Note: the PDK is modified. The flow below ran on ASAP7 with modified .lib files, in which the cells' delays, pin capacitances and power were randomly rescaled. The results are therefore not those of the original ASAP7. The other PDK files (.lef, .gds, wire RC) are unchanged.

## src/rtl/led_grid_scanner_if.sv

```systemverilog
`default_nettype none
// ============================================================================
//  Module      : led_grid_scanner_if
//  Description : Bundle between the grid producer and the LED-grid scanner.
//                Carries the 40-bit frame with its ready strobe, the
//                ack/frame-done pulses, and the column/row drive lines.
//                  grid_values [39:0]  new frame, bit c*8+r = column c, row r
//                  grid_ready          single-cycle strobe, grid_values valid
//                  grid_ack            pulse when a frame is promoted
//                  frame_done          pulse at the end of each 5-column scan
//                  col [4:0]           one-hot column enable
//                  row [7:0]           row data for the enabled column
//                master : frame producer side; slave : scanner side.
//  Revision    : 1.0  initial release
// ============================================================================
interface led_grid_scanner_if;
    logic [39:0] grid_values;
    logic        grid_ready;
    logic        grid_ack;
    logic        frame_done;
    logic [4:0]  col;
    logic [7:0]  row;

    modport master (
        output grid_values,
        output grid_ready,
        input  grid_ack,
        input  frame_done,
        input  col,
        input  row
    );

    modport slave (
        input  grid_values,
        input  grid_ready,
        output grid_ack,
        output frame_done,
        output col,
        output row
    );
endinterface
`default_nettype wire

```

## src/rtl/led_grid_scanner.sv

```systemverilog
`default_nettype none
// ============================================================================
//  Module      : led_grid_scanner
//  Description : Multiplexed 5-column x 8-row LED matrix driver. Each column
//                is preceded by BLANK dark cycles (ghost suppression) and then
//                lit for DWELL cycles. Incoming frames land in a shadow
//                buffer and are promoted to the displayed buffer only at the
//                end of a complete scan, so an image never tears.
//  Ports       : clock   - system clock, rising edge
//                resetn  - asynchronous active-low reset
//                bus     - led_grid_scanner_if.slave (frame in, LED drive out)
//  Revision    : 1.0  initial release
// ============================================================================
module led_grid_scanner #(
    parameter int unsigned DWELL = 50000,
    parameter int unsigned BLANK = 500
) (
    input  wire                   clock,
    input  wire                   resetn,
    led_grid_scanner_if.slave     bus
);

    localparam logic [0:0] S_BLANK = 1'b0;
    localparam logic [0:0] S_DRIVE = 1'b1;

    localparam logic [31:0] c_DWELL_RELOAD = 32'(DWELL - 1);
    localparam logic [31:0] c_BLANK_RELOAD = 32'(BLANK - 1);
    localparam logic [2:0]  c_LAST_COL     = 3'd4;

    logic [0:0]  state_q,   state_d;
    logic [31:0] cnt_q,     cnt_d;
    logic [2:0]  cidx_q,    cidx_d;
    logic [39:0] front_q,   front_d;
    logic [39:0] shadow_q,  shadow_d;
    logic        pending_q, pending_d;
    logic [4:0]  col_q,     col_d;
    logic [7:0]  row_q,     row_d;
    logic        ack_q,     ack_d;
    logic        done_q,    done_d;

    always_comb begin
        state_d   = state_q;
        cnt_d     = cnt_q - 32'd1;
        cidx_d    = cidx_q;
        front_d   = front_q;
        shadow_d  = shadow_q;
        pending_d = pending_q;
        ack_d     = 1'b0;
        done_d    = 1'b0;

        // Latest strobe always wins the shadow buffer.
        if (bus.grid_ready) begin
            shadow_d  = bus.grid_values;
            pending_d = 1'b1;
        end

        if (cnt_q == 32'd0) begin
            if (state_q == S_BLANK) begin
                state_d = S_DRIVE;
                cnt_d   = c_DWELL_RELOAD;
            end else begin
                state_d = S_BLANK;
                cnt_d   = c_BLANK_RELOAD;
                if (cidx_q == c_LAST_COL) begin
                    // Frame boundary: a strobe on this very cycle bypasses
                    // the shadow so it is not left stranded for a frame.
                    cidx_d = 3'd0;
                    done_d = 1'b1;
                    if (bus.grid_ready) begin
                        front_d   = bus.grid_values;
                        pending_d = 1'b0;
                        ack_d     = 1'b1;
                    end else if (pending_q) begin
                        front_d   = shadow_q;
                        pending_d = 1'b0;
                        ack_d     = 1'b1;
                    end
                end else begin
                    cidx_d = cidx_q + 3'd1;
                end
            end
        end

        // Outputs are derived from next state so the registered drive lines
        // line up with the state they describe.
        col_d = 5'b00000;
        row_d = 8'h00;
        if (state_d == S_DRIVE) begin
            col_d = 5'b00001 << cidx_d;
            case (cidx_d)
                3'd0:    row_d = front_d[7:0];
                3'd1:    row_d = front_d[15:8];
                3'd2:    row_d = front_d[23:16];
                3'd3:    row_d = front_d[31:24];
                3'd4:    row_d = front_d[39:32];
                default: row_d = 8'h00;
            endcase
        end
    end

    always_ff @(posedge clock or negedge resetn) begin
        if (!resetn) begin
            state_q   <= S_BLANK;
            cnt_q     <= c_BLANK_RELOAD;
            cidx_q    <= 3'd0;
            front_q   <= 40'd0;
            shadow_q  <= 40'd0;
            pending_q <= 1'b0;
            col_q     <= 5'b00000;
            row_q     <= 8'h00;
            ack_q     <= 1'b0;
            done_q    <= 1'b0;
        end else begin
            state_q   <= state_d;
            cnt_q     <= cnt_d;
            cidx_q    <= cidx_d;
            front_q   <= front_d;
            shadow_q  <= shadow_d;
            pending_q <= pending_d;
            col_q     <= col_d;
            row_q     <= row_d;
            ack_q     <= ack_d;
            done_q    <= done_d;
        end
    end

    assign bus.col        = col_q;
    assign bus.row        = row_q;
    assign bus.grid_ack   = ack_q;
    assign bus.frame_done = done_q;

endmodule
`default_nettype wire

```

## src/flat_wrapper.sv

```systemverilog
// flat-port wrapper written by rule: the top's interface ports become plain ports
module led_grid_scanner_flat 
#(
    parameter int unsigned DWELL = 50000,
    parameter int unsigned BLANK = 500
)
  (clock, resetn, bus_grid_values, bus_grid_ready, bus_grid_ack, bus_frame_done, bus_col, bus_row);
  led_grid_scanner_if bus_i ();
  input  wire clock;
  input  wire resetn;
  input wire logic [$bits(bus_i.grid_values)-1:0] bus_grid_values;
  input wire logic [$bits(bus_i.grid_ready)-1:0] bus_grid_ready;
  output wire logic [$bits(bus_i.grid_ack)-1:0] bus_grid_ack;
  output wire logic [$bits(bus_i.frame_done)-1:0] bus_frame_done;
  output wire logic [$bits(bus_i.col)-1:0] bus_col;
  output wire logic [$bits(bus_i.row)-1:0] bus_row;
  assign bus_i.grid_values = bus_grid_values;
  assign bus_i.grid_ready = bus_grid_ready;
  assign bus_grid_ack = bus_i.grid_ack;
  assign bus_frame_done = bus_i.frame_done;
  assign bus_col = bus_i.col;
  assign bus_row = bus_i.row;
  led_grid_scanner #(.DWELL(DWELL), .BLANK(BLANK)) u_core (.clock(clock), .resetn(resetn), .bus(bus_i));
endmodule
```

## config.mk

```make
export PLATFORM = asap7
export DESIGN_NAME = led_grid_scanner_flat
export DESIGN_NICKNAME = d
export VERILOG_FILES = /design/src/rtl/led_grid_scanner_if.sv /design/src/rtl/led_grid_scanner.sv /design/src/flat_wrapper.sv
export SDC_FILE = /design/constraint.sdc
export NUM_CORES = 1
export LEC_CHECK = 0
export BUFFER_PORTS_ARGS = -buffer_cell BUFx2_ASAP7_75t_R
export CAP_MARGIN = 20
export CELL_PAD_IN_SITES_DETAIL_PLACEMENT = 0
export CELL_PAD_IN_SITES_GLOBAL_PLACEMENT = 1
export CORE_ASPECT_RATIO = 0.75
export CORE_MARGIN = 1
export CORE_UTILIZATION = 50
export CORNER = TC
export CTS_CLUSTER_DIAMETER = 40
export DETAILED_ROUTE_END_ITERATION = 8
export PLACE_DENSITY = 0.94
export SYNTH_ARGS = -nofsm -noshare
export SYNTH_HDL_FRONTEND = slang
export SYNTH_SLANG_ARGS = --single-unit
export TC_NLDM_LIB_FILES = /design/modified/asap7sc7p5t_AO_RVT_TT_nldm_211120.lib /design/modified/asap7sc7p5t_INVBUF_RVT_TT_nldm_220122.lib /design/modified/asap7sc7p5t_OA_RVT_TT_nldm_211120.lib /design/modified/asap7sc7p5t_SIMPLE_RVT_TT_nldm_211120.lib /design/modified/asap7sc7p5t_SEQ_RVT_TT_nldm_220123.lib
```

## constraint.sdc

```tcl
# times in ps, capacitances in fF
create_clock -name clock -period 640 [get_ports clock]
set_clock_uncertainty 15 [all_clocks]
set_input_delay 64 -clock clock [delete_from_list [all_inputs] [get_ports clock]]
set_output_delay 64 -clock clock [all_outputs]
set_load 1 [all_outputs]
```

## asap7_excerpts/config.mk

```make
# Some lines of asap7/config.mk
# The design's config.mk overrides what is set with ?=.
export DONT_USE_CELLS          = *x1p*_ASAP7* *xp*_ASAP7*
export DONT_USE_CELLS          += SDF* ICG*
export MIN_ROUTING_LAYER       ?= M2
export MIN_CLK_ROUTING_LAYER   ?= M4
export MAX_ROUTING_LAYER       ?= M7
```

## asap7_excerpts/tech.lef

```lef
# Some lines of asap7/lef/asap7_tech_1x_201209.lef
LAYER M2
  TYPE ROUTING ;
  DIRECTION HORIZONTAL ;
  WIDTH 0.018 ;
  PITCH 0.045 0.036 ;
END M2
LAYER M3
  TYPE ROUTING ;
  DIRECTION VERTICAL ;
  PITCH 0.036 ;
  WIDTH 0.018 ;
END M3
LAYER M4
  TYPE ROUTING ;
  DIRECTION HORIZONTAL ;
  PITCH 0.048 ;
  WIDTH 0.024 ;
END M4
LAYER M5
  TYPE ROUTING ;
  DIRECTION VERTICAL ;
  PITCH 0.048 ;
  WIDTH 0.024 ;
END M5
LAYER M6
  TYPE ROUTING ;
  DIRECTION HORIZONTAL ;
  PITCH 0.064 ;
  WIDTH 0.032 ;
END M6
LAYER M7
  TYPE ROUTING ;
  DIRECTION VERTICAL ;
  PITCH 0.064 ;
  WIDTH 0.032 ;
  TYPE ROUTING ;
  DIRECTION VERTICAL ;
END M7
# Some lines of asap7/lef/asap7sc7p5t_28_R_1x_220121a.lef
SITE asap7sc7p5t
  CLASS CORE ;
  SIZE 0.054 BY 0.270 ;
END asap7sc7p5t
```

## asap7_excerpts/setRC.tcl

```tcl
# Some lines of asap7/setRC.tcl
# kohm/um and fF/um, for estimates until the routed wires are extracted.
set_layer_rc -layer M2 -resistance 4.62311E-02 -capacitance 1.84542E-01
set_layer_rc -layer M3 -resistance 3.63251E-02 -capacitance 1.53955E-01
set_layer_rc -layer M4 -resistance 2.03083E-02 -capacitance 1.89434E-01
set_layer_rc -layer M5 -resistance 1.93005E-02 -capacitance 1.71593E-01
set_layer_rc -layer M6 -resistance 1.18619E-02 -capacitance 1.76146E-01
set_layer_rc -layer M7 -resistance 1.25311E-02 -capacitance 1.47030E-01
set_wire_rc -signal -resistance 3.23151E-02 -capacitance 1.73323E-01
set_wire_rc -clock -resistance 5.13971E-02 -capacitance 1.44549E-01
```

## asap7_excerpts/modified/cells.lib

```liberty
/* modified .lib (not the original values) */
/* Excerpt of the modified library that the flow read. Cells: for some kinds of gate, the type with
   the most total area after synthesis. It also covers part of the worst setup path after synthesis.
   Some of that path's arcs have their delay table, with only the index points near the path's slews
   and loads. Where several tables fit an arc's edges, the slowest sets its delay; tables that set
   no delay on this path are left out. The other tables are samples, cut to their first index
   points. Units and nominal conditions, the same in each file, are given once. Everything else is
   left out. */
/* /design/modified/asap7sc7p5t_AO_RVT_TT_nldm_211120.lib (modified) */
library (asap7sc7p5t_AO_RVT_TT_nldm_211120) {
  delay_model : table_lookup;
  capacitive_load_unit (1,ff);
  leakage_power_unit : "1pW";
  time_unit : "1ps";
  voltage_unit : "1V";
  nom_voltage : 0.7;
  lu_table_template (delay_template_7x7_x1) {
    variable_1 : input_net_transition;
    variable_2 : total_output_net_capacitance;
  }
  power_lut_template (power_template_7x7_x1) {
    variable_1 : input_transition_time;
    variable_2 : total_output_net_capacitance;
  }
  cell (AO21x1_ASAP7_75t_R) {
    area : 0.08748;
    leakage_power () {
      value : 167.44;
    }
    pin (Y) {
      direction : output;
      function : "(A1 * A2) + (B)";
      internal_power () {
        related_pin : "B";
        when : "(!A1 * !A2)";
        rise_power (power_template_7x7_x1) {
          index_1 ("5, 10, 20");
          index_2 ("0.72, 1.44");
          values ( \
            "0.149587, 0.155586", \
            "0.14343, 0.149091", \
            "0.137397, 0.142168" \
          );
        }
      }
    }
    pin (A1) {
      direction : input;
      capacitance : 0.733953;
      rise_capacitance : 0.733953;
      fall_capacitance : 0.722672;
    }
    pin (A2) {
      direction : input;
      capacitance : 0.752426;
      rise_capacitance : 0.752426;
      fall_capacitance : 0.751885;
    }
    pin (B) {
      direction : input;
      capacitance : 0.753373;
      rise_capacitance : 0.745153;
      fall_capacitance : 0.753373;
    }
  }
  cell (AO222x2_ASAP7_75t_R) {
    area : 0.17496;
    pin (Y) {
      direction : output;
      function : "(A1 * A2) + (B1 * B2) + (C1 * C2)";
      timing () {
        related_pin : "B1";
        timing_sense : positive_unate;
        timing_type : combinational;
        when : "(A1 * !A2 * B2 * !C1 * !C2)";
        cell_rise (delay_template_7x7_x1) {
          index_1 ("40, 80, 160");
          index_2 ("1.44, 2.88, 5.76");
          values ( \
            "55.2791, 61.1032, 71.2935", \
            "68.9688, 75.1965, 85.6116", \
            "87.3976, 94.0822, 104.742" \
          );
        }
      }
    }
    pin (A1) {
      direction : input;
      capacitance : 0.723306;
      rise_capacitance : 0.713807;
      fall_capacitance : 0.723306;
    }
    pin (A2) {
      direction : input;
      capacitance : 0.679359;
      rise_capacitance : 0.679351;
      fall_capacitance : 0.679359;
    }
    pin (B1) {
      direction : input;
      capacitance : 0.718605;
      rise_capacitance : 0.709847;
      fall_capacitance : 0.718605;
    }
    pin (B2) {
      direction : input;
      capacitance : 0.658741;
      rise_capacitance : 0.658741;
      fall_capacitance : 0.657078;
    }
    pin (C1) {
      direction : input;
      capacitance : 0.77767;
      rise_capacitance : 0.77767;
      fall_capacitance : 0.776482;
    }
    pin (C2) {
      direction : input;
      capacitance : 0.720439;
      rise_capacitance : 0.720439;
      fall_capacitance : 0.710947;
    }
  }
}
/* /design/modified/asap7sc7p5t_INVBUF_RVT_TT_nldm_220122.lib (modified) */
library (asap7sc7p5t_INVBUF_RVT_TT_nldm_211120) {
  lu_table_template (delay_template_7x7_x1) {
    variable_1 : input_net_transition;
    variable_2 : total_output_net_capacitance;
  }
  cell (BUFx2_ASAP7_75t_R) {
    area : 0.0729;
    leakage_power () {
      value : 244.203;
    }
    pin (Y) {
      direction : output;
      function : "A";
      timing () {
        related_pin : "A";
        timing_sense : positive_unate;
        timing_type : combinational;
        cell_rise (delay_template_7x7_x1) {
          index_1 ("10, 20");
          index_2 ("2.88, 5.76");
          values ( \
            "23.5567, 30.0838", \
            "27.0459, 33.4272" \
          );
        }
      }
    }
    pin (A) {
      direction : input;
      capacitance : 0.59305;
      rise_capacitance : 0.59305;
      fall_capacitance : 0.592995;
    }
  }
  cell (INVx1_ASAP7_75t_R) {
    area : 0.04374;
    leakage_power () {
      value : 74.6918;
    }
    pin (Y) {
      direction : output;
      function : "!A";
      timing () {
        related_pin : "A";
        timing_sense : negative_unate;
        timing_type : combinational;
        cell_rise (delay_template_7x7_x1) {
          index_1 ("5, 10");
          index_2 ("0.72, 1.44");
          values ( \
            "9.25558, 13.1873", \
            "11.6571, 15.5653" \
          );
        }
      }
    }
    pin (A) {
      direction : input;
      capacitance : 0.843102;
      rise_capacitance : 0.843102;
      fall_capacitance : 0.84272;
    }
  }
}
/* /design/modified/asap7sc7p5t_OA_RVT_TT_nldm_211120.lib (modified) */
library (asap7sc7p5t_OA_RVT_TT_nldm_211120) {
  lu_table_template (delay_template_7x7_x1) {
    variable_1 : input_net_transition;
    variable_2 : total_output_net_capacitance;
  }
  cell (OA21x2_ASAP7_75t_R) {
    area : 0.10206;
    leakage_power () {
      value : 211.608;
    }
    pin (Y) {
      direction : output;
      function : "(A1 * B) + (A2 * B)";
      timing () {
        related_pin : "A1";
        timing_sense : positive_unate;
        timing_type : combinational;
        cell_rise (delay_template_7x7_x1) {
          index_1 ("5, 10, 20");
          index_2 ("1.44, 2.88");
          values ( \
            "17.6693, 20.7587", \
            "18.9433, 22.0306", \
            "21.7164, 24.7567" \
          );
        }
      }
    }
    pin (A1) {
      direction : input;
      capacitance : 0.732183;
      rise_capacitance : 0.722231;
      fall_capacitance : 0.732183;
    }
    pin (A2) {
      direction : input;
      capacitance : 0.772056;
      rise_capacitance : 0.77078;
      fall_capacitance : 0.772056;
    }
    pin (B) {
      direction : input;
      capacitance : 0.755903;
      rise_capacitance : 0.755903;
      fall_capacitance : 0.745947;
    }
  }
}
/* /design/modified/asap7sc7p5t_SIMPLE_RVT_TT_nldm_211120.lib (modified) */
library (asap7sc7p5t_SIMPLE_RVT_TT_nldm_211120) {
  lu_table_template (delay_template_7x7_x1) {
    variable_1 : input_net_transition;
    variable_2 : total_output_net_capacitance;
  }
  power_lut_template (power_template_7x7_x1) {
    variable_1 : input_transition_time;
    variable_2 : total_output_net_capacitance;
  }
  cell (AND2x2_ASAP7_75t_R) {
    area : 0.08748;
    leakage_power () {
      value : 215.692;
    }
    pin (Y) {
      direction : output;
      function : "(A * B)";
      internal_power () {
        related_pin : "B";
        rise_power (power_template_7x7_x1) {
          index_1 ("5, 10, 20");
          index_2 ("1.44, 2.88, 5.76");
          values ( \
            "0.260895, 0.272706, 0.2848", \
            "0.255855, 0.267537, 0.279908", \
            "0.246778, 0.253558, 0.264347" \
          );
        }
      }
    }
    pin (A) {
      direction : input;
      capacitance : 0.488159;
      rise_capacitance : 0.488159;
      fall_capacitance : 0.474804;
    }
    pin (B) {
      direction : input;
      capacitance : 0.531585;
      rise_capacitance : 0.531285;
      fall_capacitance : 0.531585;
    }
  }
  cell (AND4x1_ASAP7_75t_R) {
    area : 0.10206;
    pin (Y) {
      direction : output;
      function : "(A * B * C * D)";
      timing () {
        related_pin : "B";
        timing_sense : positive_unate;
        timing_type : combinational;
        cell_rise (delay_template_7x7_x1) {
          index_1 ("40, 80, 160");
          index_2 ("0.72, 1.44, 2.88");
          values ( \
            "37.4172, 41.8207, 49.0216", \
            "44.1433, 48.6505, 56.2383", \
            "53.7199, 58.4008, 66.0291" \
          );
        }
      }
      timing () {
        related_pin : "C";
        timing_sense : positive_unate;
        timing_type : combinational;
        cell_rise (delay_template_7x7_x1) {
          index_1 ("40, 80, 160");
          index_2 ("2.88, 5.76, 11.52");
          values ( \
            "48.8361, 61.7792, 86.0955", \
            "54.5053, 67.7102, 92.2105", \
            "63.1601, 76.4909, 101.104" \
          );
        }
      }
    }
    pin (A) {
      direction : input;
      capacitance : 0.600566;
      rise_capacitance : 0.599398;
      fall_capacitance : 0.600566;
    }
    pin (B) {
      direction : input;
      capacitance : 0.558046;
      rise_capacitance : 0.558046;
      fall_capacitance : 0.546581;
    }
    pin (C) {
      direction : input;
      capacitance : 0.554797;
      rise_capacitance : 0.554797;
      fall_capacitance : 0.541451;
    }
    pin (D) {
      direction : input;
      capacitance : 0.573457;
      rise_capacitance : 0.573457;
      fall_capacitance : 0.56035;
    }
  }
  cell (NAND2x1_ASAP7_75t_R) {
    area : 0.08748;
    leakage_power () {
      value : 195.244;
    }
    pin (Y) {
      direction : output;
      function : "(!A) + (!B)";
      timing () {
        related_pin : "A";
        timing_sense : negative_unate;
        timing_type : combinational;
        cell_rise (delay_template_7x7_x1) {
          index_1 ("5, 10");
          index_2 ("0.72, 1.44, 2.88");
          values ( \
            "11.9337, 15.3425, 21.9912", \
            "13.9064, 17.4271, 24.0536" \
          );
        }
      }
    }
    pin (A) {
      direction : input;
      capacitance : 1.14861;
      rise_capacitance : 1.14861;
      fall_capacitance : 1.10661;
    }
    pin (B) {
      direction : input;
      capacitance : 1.14878;
      rise_capacitance : 1.14706;
      fall_capacitance : 1.14878;
    }
  }
  cell (NOR2x1_ASAP7_75t_R) {
    area : 0.08748;
    leakage_power () {
      value : 189.565;
    }
    pin (Y) {
      direction : output;
      function : "(!A * !B)";
      timing () {
        related_pin : "A";
        timing_sense : negative_unate;
        timing_type : combinational;
        cell_rise (delay_template_7x7_x1) {
          index_1 ("5, 10");
          index_2 ("0.72, 1.44");
          values ( \
            "11.4902, 14.9637", \
            "13.3517, 16.8526" \
          );
        }
      }
    }
    pin (A) {
      direction : input;
      capacitance : 1.05143;
      rise_capacitance : 1.01193;
      fall_capacitance : 1.05143;
    }
    pin (B) {
      direction : input;
      capacitance : 1.06804;
      rise_capacitance : 1.06804;
      fall_capacitance : 1.06545;
    }
  }
  cell (OR2x2_ASAP7_75t_R) {
    area : 0.08748;
    leakage_power () {
      value : 213.264;
    }
    pin (Y) {
      direction : output;
      function : "(A) + (B)";
      timing () {
        related_pin : "A";
        timing_sense : positive_unate;
        timing_type : combinational;
        cell_rise (delay_template_7x7_x1) {
          index_1 ("5, 10");
          index_2 ("1.44, 2.88, 5.76");
          values ( \
            "20.5591, 24.3079, 31.0141", \
            "22.5194, 26.2859, 32.9952" \
          );
        }
      }
    }
    pin (A) {
      direction : input;
      capacitance : 0.633396;
      rise_capacitance : 0.619322;
      fall_capacitance : 0.633396;
    }
    pin (B) {
      direction : input;
      capacitance : 0.650955;
      rise_capacitance : 0.650955;
      fall_capacitance : 0.649449;
    }
  }
  cell (TIEHIx1_ASAP7_75t_R) {
    area : 0.04374;
    leakage_power () {
      value : 1.63968;
    }
    pin (H) {
      direction : output;
      function : "1";
    }
  }
  cell (XNOR2x2_ASAP7_75t_R) {
    area : 0.16038;
    leakage_power () {
      value : 435.228;
    }
    pin (Y) {
      direction : output;
      function : "(A * B) + (!A * !B)";
      timing () {
        related_pin : "A";
        timing_sense : positive_unate;
        timing_type : combinational;
        when : "B";
        cell_rise (delay_template_7x7_x1) {
          index_1 ("5, 10");
          index_2 ("1.44, 2.88");
          values ( \
            "24.802, 28.9877", \
            "26.1096, 30.2948" \
          );
        }
      }
    }
    pin (A) {
      direction : input;
      capacitance : 1.35199;
      rise_capacitance : 1.34607;
      fall_capacitance : 1.35199;
    }
    pin (B) {
      direction : input;
      capacitance : 1.30708;
      rise_capacitance : 1.30708;
      fall_capacitance : 1.16172;
    }
  }
}
/* /design/modified/asap7sc7p5t_SEQ_RVT_TT_nldm_220123.lib (modified) */
library (asap7sc7p5t_SEQ_RVT_TT_nldm_220123) {
  lu_table_template (delay_template_7x7) {
    variable_1 : input_net_transition;
    variable_2 : total_output_net_capacitance;
  }
  power_lut_template (passive_power_template_7x1) {
    variable_1 : input_transition_time;
  }
  cell (DFFASRHQNx1_ASAP7_75t_R) {
    area : 0.37908;
    leakage_power () {
      value : 683.875;
    }
    pin (QN) {
      direction : output;
      function : "IQN";
      timing () {
        related_pin : "CLK";
        timing_sense : non_unate;
        timing_type : rising_edge;
        cell_rise (delay_template_7x7) {
          index_1 ("5, 10");
          index_2 ("1.44, 2.88, 5.76");
          values ( \
            "90.9209, 104.653, 127.365", \
            "93.6949, 107.436, 130.15" \
          );
        }
      }
    }
    pin (CLK) {
      direction : input;
      capacitance : 0.648059;
      rise_capacitance : 0.648059;
      fall_capacitance : 0.645534;
      internal_power () {
        when : "(!D * !RESETN * !SETN * !QN)";
        rise_power (passive_power_template_7x1) {
          index_1 ("5, 10, 20");
          values ( \
            "0.397851, 0.393521, 0.38625" \
          );
        }
      }
    }
    pin (D) {
      direction : input;
      capacitance : 0.786351;
      rise_capacitance : 0.786351;
      fall_capacitance : 0.782257;
    }
    pin (RESETN) {
      direction : input;
      capacitance : 1.03571;
      rise_capacitance : 1.03571;
      fall_capacitance : 1.03225;
    }
    pin (SETN) {
      direction : input;
      capacitance : 1.51123;
      rise_capacitance : 1.50814;
      fall_capacitance : 1.51123;
    }
    ff (IQN,IQNN) {
      clear : "!SETN";
      clocked_on : "CLK";
      next_state : "!D";
      preset : "!RESETN";
    }
  }
}
```

Results with the modified .lib:
# Cells and area after synthesis, for the excerpt's cell types
synth_cell_usage:
  columns: ["lib_cell", "count", "total_area_um2"]
  rows:
  - ["DFFASRHQNx1", 132, 50.039]
  - ["AND2x2", 70, 6.124]
  - ["AO21x1", 44, 3.849]
  - ["INVx1", 79, 3.455]
  - ["OA21x2", 32, 3.266]
  - ["XNOR2x2", 19, 3.047]
  - ["BUFx2", 34, 2.479]
  - ["NOR2x1", 27, 2.362]
  - ["AND4x1", 22, 2.245]
  - ["AO222x2", 6, 1.050]
  - ["OR2x2", 9, 0.787]
  - ["NAND2x1", 5, 0.437]
  - ["TIEHIx1", 1, 0.044]
  - ["other types (24)", 154, 19.756]
  - ["all cells", 634, 98.940]

# Slew, load and delay along the worst setup path after synthesis
# No wires, ideal clock.
synth_launch:
  kind: "reg2reg"
  launch_clk_at_ps: 0.0
synth_path_arcs:
  columns: ["lib_cell", "pins", "edges", "input_slew_ps", "output_load_fF", "arc_delay_ps"]
  rows:
  - ["DFFASRHQNx1", "CLK -> QN", "rise -> rise", 0.0, 4.32, 113.2]
  - ["AND4x1", "C -> Y", "rise -> rise", 82.6, 3.55, 57.9]
  - ["AND4x1", "B -> Y", "rise -> rise", 41.8, 0.59, 36.9]
  - ["BUFx2", "A -> Y", "rise -> rise", 14.9, 5.61, 31.4]
  - ["AND4x1", "D -> Y", "rise -> rise", 30.0, 0.59, 34.2]
  - ["BUFx2", "A -> Y", "rise -> rise", 15.7, 5.55, 31.5]
  - ["AND4x1", "D -> Y", "rise -> rise", 29.7, 0.75, 35.1]
  - ["AO21x1", "B -> Y", "rise -> rise", 16.1, 5.85, 58.0]
  - ["AO222x2", "B1 -> Y", "rise -> rise", 83.1, 0.72, 66.6]
  - ["OA21x2", "A1 -> Y", "rise -> rise", 19.2, 0.79, 20.1]
synth_path_end:
  arrival_time_ps: 485.0
  t_required_ps: 594.8
  setup_slack_ps: 109.8

Results with the modified .lib:
==> flow_summary.yaml <==
floorplanning:
  die-area_um2: 259
  io_pins: 58
  rows: 44
  die_w_um: 18.2
  coreArea_um2: 192
  die_h_um: 14.2
  initial_core_util: 0.514
place:
  dp_cells: 882
  dp_hpwl_um: 1480
  place_ws_ps: 65.4
  io_buffers: 57
  gp_congestion: 0.574
route:
  drt_iter0_drc: 283
  vias_per_cell: 7.56
  vias: 7456
  wl_per_cell_um: 2.27
  drt.antenna.violating_nets: 0
  dr.pass1.iters: 4
  drt_wl_total_um: 2240
  drc_errors: 0
setup_path:
  crit_path_max_fanout: 9
  cpMostUsedCell: "AND4x1"
  start_kind: "flop"
  endpoint_kind: "flop"
  critical_path_arrival_ps: 640
  path_class: "reg2reg"
  cp_slowest_cell: "DFFASRHQNx1"
  path_cells: "AND4x1 -> AND4x1 -> AND4x1 -> AND4x1 -> AO21x1 -> AO222x2 -> OA21x2"
  slowest_delay_ps: 129
  r2r-start: "u_core.cnt_q[28]"
  r2r_setup_slack_ps: 53
  reg2regPathDepth: 7
  required_ps: 693
  r2r-end: "u_core.bus.row[3]"
outcome:
  status: "finished clean"
timing:
  setup_viol: 0
  fmax_mhz: 1700
  post-route-period-util: 0.917
  grt_setup_unrepaired: "no"
  final_hold_viol_count: 0
  fin_ws_ps: 53.1
  finalSetupTns_ps: 0
  max_slew_margin: 0.371
  maxSlewViolCount: 0
  tightest_slew_ps: 201
  post-route-min-period_ps: 587
pwr:
  p_leak_nw: 164
  power_uw: 635
  power_density_nw_per_um2: 5270
  vdd.ir_drop.worst_mv: 2.78
hold_path:
  min_path_type: "in2async"
yosys:
  avgSynthCellArea_um2: 0.156
  synth-seq-area-share: 0.506
  syn_inst: 634
  synth_area_um2: 98.9
  synth-seq-cells: 132
  synthesis.yosys.warnings: 1
  synthDistinctLibCells: 37
clock_network:
  postCtsHoldBufs: 70
  cts_buffers: 17
  clock_latency_ps: 97
  root_buffer: "BUFx4"
  post-cts-setup-buffers: 0
  cts.sinks: 132
  htreeDepth: 4
  cts.clk_slew.worst_paths_ps: 21
  clockBufferDepth: 2
  tritoncts: "built"
global_route:
  grt_pass1_wl_um: 3500
  grt_max_degree: 73
  grt.overflow.total: 0
  track_usage: 0.106
  grt_pass1_vias: 6740
job:
  timing.max_cap.violations: 0
finish:
  layout-drive-gt1-share: 0.389
  finalNonFillerCells: 986
  n_antenna_cell: 0
  area.growth.synth_to_final_pct: 21.8
  fin_nets: 928
flip-flops by register name, summed over array words and instances, names as in the netlist:
name	count
u_core.cnt_q	32
u_core.shadow_q	40
u_core.bus.row	8
u_core.bus.col	5
u_core.cidx_q	3
u_core.state_q	1
u_core.bus.grid_ack	1
u_core.front_q	40
u_core.bus.frame_done	1
u_core.pending_q	1
worst max path at each step:
stage                                 from                 to  depth (start not counted)
after CTS                  u_core.cnt_q[1]  u_core.bus.row[6]                          7
after detailed placement   u_core.cnt_q[1]  u_core.bus.row[1]                          8
final                     u_core.cnt_q[28]  u_core.bus.row[3]                          7
after floorplan           u_core.cnt_q[28]  u_core.bus.row[1]                          9
after global routing       u_core.cnt_q[1]  u_core.bus.row[0]                          7
after global placement     u_core.cnt_q[1]  u_core.bus.row[6]                          7
per-layer routing:
metal / wire, µm / up-vias / global-route usage
M7: 0 / - / 0
M6: 0 / 0 / 0
M5: 59 / 0 / 0.0303
M4: 354 / 65 / 0.0315
M3: 1040 / 706 / 0.198
M2: 781 / 4057 / 0.261
M1: - / 2628 / -
area by class of cell:
cell class	count	area [µm²]
inverter	79	3.48
multi-input combinational	378	41.8
sequential	132	50.0
fill	906	72.0
clock buffer	19	4.01
timing repair buffer	145	11.2
tie	132	5.77
tap	88	2.57
clock inverter	13	1.56
kinds of logic (layout without fill, tap and decap cells):
group	Yosys count	in the layout	share of synthesized area
AO/OA/AOI/OAI	171	171	0.205
buffers and inverters	123	256	0.0709
flip-flops	132	132	0.506
XOR/XNOR	21	21	0.0340
other	1	132	0.000442
AND/OR/NAND/NOR	186	186	0.184
cell usage after synthesis, drive strengths merged:
| cell type | count | area [µm²] |
|---|---|---|
| AO222 | 6 | 1.05 |
| OA22 | 3 | 0.437 |
| AO22 | 10 | 1.31 |
| AOI21 | 9 | 1.05 |
| AO32 | 16 | 1.87 |
| TIEHI | 1 | 0.0437 |
| OA31 | 2 | 0.437 |
| NAND2 | 5 | 0.437 |
| OAI22 | 2 | 0.292 |
| AND5 | 29 | 3.73 |
| OR5 | 2 | 0.233 |
| OA211 | 7 | 0.816 |
| AOI22 | 1 | 0.146 |
| OR2 | 9 | 0.787 |
| OR3 | 3 | 0.277 |
| DFFASRHQN | 132 | 50.0 |
| NOR2 | 27 | 2.36 |
| AND4 | 23 | 2.36 |
| BUF | 44 | 3.56 |
| XOR2 | 2 | 0.321 |
| NAND3 | 3 | 0.612 |
| AND2 | 70 | 6.12 |
| AO21 | 44 | 3.85 |
| OAI21 | 7 | 0.816 |
| OA21 | 32 | 3.27 |
| AND3 | 15 | 1.31 |
| XNOR2 | 19 | 3.05 |
| INV | 79 | 3.46 |
| AO221 | 32 | 4.90 |
report_power, final:
group / internal [mW] / switching, mW
registers: 0.247 / 0.00320
clock network: 0.189 / 0.142
logic: 0.0236 / 0.0310
cells in the final DEF (no fill, tap or decap), drive strengths merged, types with 9 or more instances in the layout:
cell type and n:
AO21 44, DFFASRHQN 132, AND2 70, XNOR2 19
OA21 32, AO221 32, AND4 23, AOI21 9
TIEHI 132, AND5 29, AO32 16, NOR2 27
INV 90, OR2 9, AO22 10, AND3 15
BUF 164
critical path: cells and delay by family (launching register included):
family	cells	cell delay, ps
simple gates	4	237
compound gates	3	173
flops	1	129
per-stage QoR:
| step | utilization | hold slack, ps | instance area, µm² |
|---|---|---|---|
| 5_1_grt | 0.626 | 2.34 | 120 |
| 6_report | 0.626 | 2.96 | 120 |
| 3_5_place_dp | 0.569 | 56.8 | 110 |
| 3_3_place_gp | 0.569 | 56.9 | 110 |
| 4_1_cts | 0.625 | 0.745 | 120 |
| 2_1_floorplan | - | 6.07 | 105 |
(Power assumes the default switching activity.)
